==> config.mk <==
export PLATFORM = ihp-sg13g2
export DESIGN_NAME = button_debouncer
export DESIGN_NICKNAME = d
export VERILOG_FILES = /design/src/rtl/button_debouncer_pkg.sv /design/src/rtl/button_debouncer_sync_chain.sv /design/src/rtl/button_debouncer.sv
export SDC_FILE = /design/constraint.sdc
export NUM_CORES = 1
export LEC_CHECK = 0
export ABC_AREA = 1
export BUFFER_PORTS_ARGS = -buffer_cell sg13g2_buf_2
export CELL_PAD_IN_SITES_DETAIL_PLACEMENT = 0
export CELL_PAD_IN_SITES_GLOBAL_PLACEMENT = 1
export CORE_AREA = 24 24 87 90
export CTS_BUF_LIST = sg13g2_buf_2 sg13g2_buf_4 sg13g2_buf_8
export DETAILED_ROUTE_END_ITERATION = 16
export DIE_AREA = 0 0 111 114
export PLACE_DENSITY = 0.48
export SKIP_LAST_GASP = 1
export SLEW_MARGIN = 20
export SYNTH_ARGS = -nofsm -noshare
export SYNTH_HDL_FRONTEND = slang
export SYNTH_SLANG_ARGS = --single-unit
==> constraint.sdc <==
create_clock -name clk -period 1.1 [get_ports clk]
set_input_delay 0.055 -clock clk [delete_from_list [all_inputs] [get_ports clk]]
set_output_delay 0.055 -clock clk [all_outputs]
set_load 0.05 [all_outputs]
==> src/rtl/button_debouncer_pkg.sv <==
// Shared definitions for the push-button debouncer: FSM state encoding
// and default parameter values.
package button_debouncer_pkg;

    // Default parameter values
    localparam int DEF_SYNC_STAGES   = 2;
    localparam int DEF_STABLE_CYCLES = 4;
    localparam int DEF_CNT_W         = 3;

    // Debouncer FSM states. The encoding is fixed so the state is readable in waveforms.
    // States with a 1 in bit 1 (HIGH, CHK_LO) are the ones where the accepted level is 1.
    typedef enum logic [1:0] {
        S_LOW    = 2'd0,
        S_CHK_HI = 2'd1,
        S_HIGH   = 2'd2,
        S_CHK_LO = 2'd3
    } db_state_e;

endpackage

==> src/rtl/button_debouncer_sync_chain.sv <==
// Multi-flop synchronizer for one asynchronous input bit. It resets to 0
// and can be reused for any other async input that needs the same treatment.
module sync_chain #(
    parameter int STAGES = 2            // flop depth, must be >= 2
) (
    input  logic clk,
    input  logic rst,
    input  logic d,
    output logic q
);

    logic [STAGES-1:0] q_q;

    // Shift the raw input through the chain. Only stage 0 can go metastable.
    always_ff @(posedge clk or posedge rst) begin
        if (rst) q_q <= '0;
        else     q_q <= {q_q[STAGES-2:0], d};
    end

    assign q = q_q[STAGES-1];

endmodule

==> src/rtl/button_debouncer.sv <==
// Push-button debouncer. It synchronizes the raw button, then qualifies
// every level change with STABLE_CYCLES consecutive equal samples before
// it accepts the change. It drives a clean level plus one-cycle rise and
// fall strobes. Every output comes straight from a flop.
module button_debouncer
    import button_debouncer_pkg::*;
#(
    parameter int SYNC_STAGES   = DEF_SYNC_STAGES,    // >= 2
    parameter int STABLE_CYCLES = DEF_STABLE_CYCLES,  // >= 2
    parameter int CNT_W         = DEF_CNT_W           // 2**CNT_W > STABLE_CYCLES
) (
    input  logic clk,
    input  logic rst,
    input  logic btn_raw,
    output logic b,
    output logic b_rise,
    output logic b_fall
);

    // The last sample of a qualification run is the one taken when the count
    // has reached STABLE_CYCLES-1. The count is therefore always below STABLE_CYCLES.
    localparam logic [CNT_W-1:0] CNT_LAST = CNT_W'(STABLE_CYCLES - 1);
    localparam logic [CNT_W-1:0] CNT_ONE  = CNT_W'(1);

    logic            s;
    db_state_e       state_q;
    logic [CNT_W-1:0] cnt_q;
    logic            b_q;
    logic            rise_q;
    logic            fall_q;

    sync_chain #(
        .STAGES (SYNC_STAGES)
    ) u_sync (
        .clk (clk),
        .rst (rst),
        .d   (btn_raw),
        .q   (s)
    );

    // Qualification FSM. The level register and the strobe registers are
    // updated on the same edge that accepts a change. A reversion during a
    // check drops back to the settled state with no partial credit.
    always_ff @(posedge clk or posedge rst) begin
        if (rst) begin
            state_q <= S_LOW;
            cnt_q   <= '0;
            b_q     <= 1'b0;
            rise_q  <= 1'b0;
            fall_q  <= 1'b0;
        end else begin
            rise_q <= 1'b0;
            fall_q <= 1'b0;
            case (state_q)
                S_LOW: begin
                    if (s) begin
                        state_q <= S_CHK_HI;
                        cnt_q   <= CNT_ONE;
                    end else begin
                        cnt_q   <= '0;
                    end
                end
                S_CHK_HI: begin
                    if (!s) begin
                        state_q <= S_LOW;
                        cnt_q   <= '0;
                    end else if (cnt_q == CNT_LAST) begin
                        state_q <= S_HIGH;
                        cnt_q   <= '0;
                        b_q     <= 1'b1;
                        rise_q  <= 1'b1;
                    end else begin
                        cnt_q   <= cnt_q + CNT_ONE;
                    end
                end
                S_HIGH: begin
                    if (!s) begin
                        state_q <= S_CHK_LO;
                        cnt_q   <= CNT_ONE;
                    end else begin
                        cnt_q   <= '0;
                    end
                end
                S_CHK_LO: begin
                    if (s) begin
                        state_q <= S_HIGH;
                        cnt_q   <= '0;
                    end else if (cnt_q == CNT_LAST) begin
                        state_q <= S_LOW;
                        cnt_q   <= '0;
                        b_q     <= 1'b0;
                        fall_q  <= 1'b1;
                    end else begin
                        cnt_q   <= cnt_q + CNT_ONE;
                    end
                end
                default: begin
                    state_q <= S_LOW;
                    cnt_q   <= '0;
                    b_q     <= 1'b0;
                end
            endcase
        end
    end

    assign b      = b_q;
    assign b_rise = rise_q;
    assign b_fall = fall_q;

endmodule
Yosys cells after proc, flatten, opt, wreduce, memory -nomap -nowiden
Cells that the tools add are included.

cells by class
  add/sub/neg operators = 1
  equal/unequal tests = 12
  mux-type cells = 23
  reduce and logical (&&, ||, !) cells = 4

operator list
  cell                   number
  $mux W2                6
  $pmux W3 S4            1
  $mux W1                11
  $mux W3                3
  $ne A2 B2 Y1 const B   4
  $pmux W2 S4            1
  $reduce_and A5 Y1      1
  $eq A2 B2 Y1 const B   2
  $ne A2 B1 Y1 const B   2
  $reduce_and A4 Y1      1
  $add A3 B1 Y3 const B  1
  $eq A3 B2 Y1 const B   1
  $ne A3 B2 Y1 const B   1
  $ne A3 B3 Y1 const B   1
  $eq A2 B1 Y1 const B   1
  $logic_not A2 Y1       1
  $pmux W1 S2            1
  $reduce_bool A2 Y1     1

storage, ports and cells
  bits in registers = 10
  bits of input ports = 3
  word-level logic and storage cells = 46

Longest topological paths before layout
  depth after elaboration = 4
  depth in mapped cells = 5
  gate-level depth less buffers = 5

Hierarchy
From an unflattened synthesis, not the netlist that was laid out.

unflattened totals
  cell total of the unflattened synthesis = 38
  area total of the unflattened synthesis = 716.7 um2

by module, submodules not included
  module            instances  cells an instance  area each (um2)  seq. area each (um2)
  button_debouncer  1          35                 611.5            391.9
  sync_chain        1          3                  105.2            98.0

Worst setup path before layout
Ideal clock, no wire load.

  kind = register to register
  start point = register state_q[0]
  end point = register b_q (netlist: b)
  arrival time = 0.484 ns
  required time = 0.979 ns
  slack = 0.496 ns
  stages on the path, launching flop included = 6
  buffers on the path = 0
  period minus slack after synthesis = 0.604 ns
  path through = dfrbpq_1 nand2_1 nor2b_1 nand2_2 nand2_1 nand2_1

between the ends
  cells in the longest elaborated chain, start to end = 3
  elaborated cells on any way between the ends = 9
  classes of those cells = 6 x eq/ne; 1 x mux; 2 x reduce/logical

RTL lines
  what                                                   RTL line                source
  from (decl)                                            button_debouncer.sv:26  db_state_e state_q;
  from (signal assigned)                                 button_debouncer.sv:46  state_q <= S_LOW;
  from (signal assigned)                                 button_debouncer.sv:57  state_q <= S_CHK_HI;
  from (signal assigned)                                 button_debouncer.sv:65  state_q <= S_LOW;
  $eq A2 B1 Y1 / $eq A2 B2 Y1 (equally long branches)    button_debouncer.sv:54  case (state_q)
  $ne A2 B1 Y1 (no source line) (tied with other cells)  -
  $reduce_and A5 Y1 (no source line)                     -
  to (signal assigned)                                   button_debouncer.sv:48  b_q <= 1'b0;
  to (signal assigned)                                   button_debouncer.sv:70  b_q <= 1'b1;
  to (signal assigned)                                   button_debouncer.sv:91  b_q <= 1'b0;
  to (decl)                                              button_debouncer.sv:28  logic b_q;

Parallel ways exist; a longest one is shown, timed or not.
A chain may end at the register's enable or synchronous reset.

Final worst setup path
  start point = register cnt_q[0]
  end point = register state_q[1]

between the ends
  cells in the longest elaborated chain, start to end = 3
  elaborated cells on any way between the ends = 4
  classes of those cells = 3 x eq/ne; 1 x reduce/logical

RTL lines
  what                                                                  RTL line                                        source
  from (decl)                                                           button_debouncer.sv:27                          logic [CNT_W-1:0] cnt_q;
  from (signal assigned)                                                button_debouncer.sv:73                          cnt_q <= cnt_q + CNT_ONE;
  from (signal assigned)                                                button_debouncer.sv:94                          cnt_q <= cnt_q + CNT_ONE;
  $eq A3 B2 Y1 *                                                        button_debouncer.sv:67, button_debouncer.sv:88
  $ne A3 B3 Y1 (no source line) / $ne A3 B2 Y1 (equally long branches)  -
  $reduce_and A4 Y1 (no source line) *                                  -
  to (signal assigned)                                                  button_debouncer.sv:65
  to (signal assigned)                                                  button_debouncer.sv:68                          state_q <= S_HIGH;
  to (signal assigned)                                                  button_debouncer.sv:89                          state_q <= S_LOW;

Mark *: on every way between the ends. The rest lies on a longest branch, timed or not.

==> impl_metrics.sql <==
INSERT INTO impl_metrics (metric_group, metric, value, unit) VALUES
('run', 'timing.max_cap.violations', '0', ''),
('setup_path', 'timing.critical_path.required', '1.14', 'ns'),
('timing', 'max_fanout_violation_count', '0', ''),
('clock_tree', 'clock_sink_count', '10', ''),
('power', 'leakagePower', '0.188', 'uW'),
('clock_tree', 'ctsRootBufferMaster', 'buf_2', ''),
('timing', 'worst_hold_slack', '0.153', 'ns'),
('logic_synthesis', 'ys_seq_elements', '10', ''),
('floorplan', 'core_area', '3800', 'um^2'),
('timing', 'finalHoldViolCount', '0', ''),
('timing', 'max_slew.worst_pin.slew', '0.203', 'ns'),
('place', 'port-buffer-count', '5', ''),
('logic_synthesis', 'synthesized_area_divided_by_synthesized_cell_count', '19.4', 'um^2'),
('clock_tree', 'clockBufferDepth', '2', ''),
('floorplan', 'tapcell.inserted', '0', ''),
('logic_synthesis', 'share_of_synthesized_area_occupied_by_flip_flops_and_latches', '70.1', '%'),
('route', 'drt_first_pass_iters', '3', ''),
('clock_tree', 'clock_tree.htree_level_count', '1', ''),
('logic_synthesis', 'syn_nets', '39', ''),
('timing', 'worst_slack', '0.441', 'ns'),
('layout', 'mostFrequentLayoutCell', 'dfrbpq_1', ''),
('global_route', 'grt_antenna_before_repair', '0', ''),
('setup_path', 'worst-setup-path-type', 'flop to flop', ''),
('logic_synthesis', 'netlist_top_cells_area', 'dfrbpq_1 70%, nand2_1 8.3%, inv_1 4.7%', ''),
('route', 'initialDrtViolationCount', '8', ''),
('layout', 'final_nets', '51', ''),
('global_route', 'globalRoute.totalOverflow', '0', ''),
('route', 'final_antenna_net_count', '0', ''),
('timing', 'timing.fmax', '1520', 'MHz'),
('layout', 'fillerInstances', '285', ''),
('run_status', 'run_status', 'complete, no violations', ''),
('clock_tree', 'inserted_clock_buffers', '3', ''),
('clock_tree', 'post-cts-setup-buffer-count', '0', ''),
('floorplan', 'std_cell_rows', '16', ''),
('route', 'drcViolationCount', '0', ''),
('timing', 'final-max-slew-violation-count', '0', ''),
('floorplan', 'chipWidth', '111', 'um'),
('timing', 'worst_clock_skew', '0.00286', 'ns'),
('timing', 'setup-violations-final', '0', ''),
('layout', 'drive_gt1_share', '23.9', '%'),
('clock_tree', 'cts_hold_buffers', '1', ''),
('setup_path', 'startpoint_type', 'flop', ''),
('floorplan', 'design.portCount', '6', ''),
('setup_path', 'cp-end-kind', 'flop', ''),
('min_path', 'hold_class', 'input pin to asynchronous set/reset pin', ''),
('timing', 'relSlewSlack', '91.9', '%'),
('logic_synthesis', 'yosysWarnings', '1', ''),
('route', 'detailroute.via_count', '235', ''),
('timing', 'layout_min_cycle_time', '0.659', 'ns'),
('clock_tree', 'cts.clk_slew.worst_paths', '0.05', 'ns'),
('place', 'post-dp-hpwl', '739', 'um'),
('floorplan', 'die_height', '114', 'um'),
('logic_synthesis', 'mappedNetlistArea', '699', 'um^2'),
('global_route', 'grt_max_degree', '8', ''),
('route', 'routedWlPerCell', '19.8', 'um'),
('place', 'routabilityCongestion', '0.469', ''),
('clock_tree', 'tritoncts', 'built', ''),
('global_route', 'grt_usage', '1.18', '%'),
('timing', 'min_period_over_period', '59.9', '%'),
('global_route', 'grt_first_pass_wirelength', '1470', 'um'),
('place', 'dp_slack', '0.448', 'ns'),
('layout', 'antenna-diode-count', '0', ''),
('logic_synthesis', 'synth_area_leader_cell', 'dfrbpq_1', ''),
('global_route', 'first_global_vias', '280', ''),
('power', 'power-per-cell-area', '1170', 'nW/um^2'),
('floorplan', 'die_area', '12700', 'um^2'),
('timing', 'fin_tns_setup', '0', 'ns'),
('timing', 'rsz0062_at_grt', 'no', ''),
('route', 'vias_per_cell', '5.11', ''),
('floorplan', 'initial_core_util', '18.4', '%'),
('layout', 'final_cell_mix', '10 x dfrbpq_1, 8 x nand2_1, 8 x buf_2, 6 x inv_1, 3 x nor3_1', ''),
('setup_path', 'critPathMaxFanout', '5', ''),
('power', 'largest_voltage_drop_on_the_vdd_net', '3.11', 'mV'),
('logic_synthesis', 'number_of_library_cell_types_mapped_by_synthesis', '11', ''),
('route', 'totalWireLength', '909', 'um'),
('layout', 'area_delta_synth_final', '13.8', '%'),
('clock_tree', 'clk_latency', '0.16', 'ns'),
('clock_tree', 'post_cts_resized', '0', ''),
('setup_path', 'timing.critical_path.arrival', '0.70', 'ns'),
('logic_synthesis', 'postSynthCellCount', '36', ''),
('logic_synthesis', 'synth.top_cell.area_share', '70.1', '%');
==> report_power, final <==
group	internal, uW	switching [uW]
registers	611	49.1
logic	53.5	94.2
clock network	54.1	67.1
total	719	210
==> per-layer routing <==
| metal | track usage, % | vias up | wire [um] |
|---|---|---|---|
| Metal1 | - | 138 | - |
| Metal2 | 2.04 | 97 | 420 |
| Metal3 | 2.56 | 0 | 489 |
| Metal4 | 0 | 0 | 0 |
| Metal5 | 0 | - | 0 |
==> critical path, stage by stage, from the launching register on <==
cell and delay (ns):
dfrbpq_1 0.21, nand2_2 0.07, nor2_2 0.11, nand2_1 0.07, nand2_1 0.04, nand2_1 0.05
==> registers in the layout, summed over array words and instances, names as in the netlist <==
signal      flops
b               1
b_fall          1
b_rise          1
cnt_q           3
state_q         2
u_sync.q_q      2
==> synthesized netlist by cell type <==
master and number:
nand2_1 8, nor2_1 1, nor2b_1 1, nor3_1 3, xnor2_1 1, nand3_1 1
nand2_2 2, inv_1 6, a21oi_1 2, dfrbpq_1 10, nor2_2 1
==> cell families after synthesis <==
kind of cell / after synthesis / synth area share [%]
buffers and inverters: 6 / 4.68
flip-flops: 10 / 70.1
XOR/XNOR: 1 / 2.08
AND/OR/NAND/NOR: 17 / 20.5
AO/OA/AOI/OAI: 2 / 2.60
==> final timing paths <==
kind	from	end	slack [ns]	depth (start not counted)
min reg2reg	u_sync.q_q[0]$_DFF_PP0_	u_sync.q_q[1]$_DFF_PP0_	0.21	0
max in group asynchronous	rst	cnt_q[2]$_DFF_PP0_	0.68	3
max reg2reg	cnt_q[0]$_DFF_PP0_	state_q[1]$_DFFE_PP0P_	0.44	5
max	cnt_q[0]$_DFF_PP0_	state_q[1]$_DFFE_PP0P_	0.44	5
min in group clk	u_sync.q_q[0]$_DFF_PP0_	u_sync.q_q[1]$_DFF_PP0_	0.21	0
min	rst	u_sync.q_q[0]$_DFF_PP0_	0.15	2
==> through the flow <==
stage | power (uW) | cells | cell area [um^2] | utilization (%)
3_5_place_dp | 820 | 42 | 751 | 19.8
6_report | 930 | 46 | 795 | 20.9
3_3_place_gp | 821 | 42 | 751 | 19.8
4_1_cts | 943 | 46 | 795 | 20.9
2_1_floorplan | 772 | 36 | 699 | -
5_1_grt | 981 | 46 | 795 | 20.9
==> area by class of cell <==
| cell class | count | area [um^2] | area share [%] |
|---|---|---|---|
| inverters | 6 | 32.7 | 4.11 |
| multi-input cells | 20 | 176 | 22.1 |
| clock buffers | 3 | 27.2 | 3.42 |
| flip-flops and latches | 10 | 490 | 61.6 |
| repair buffers | 7 | 68.9 | 8.68 |
No activity file was read; power rests on OpenSTA's default activity.
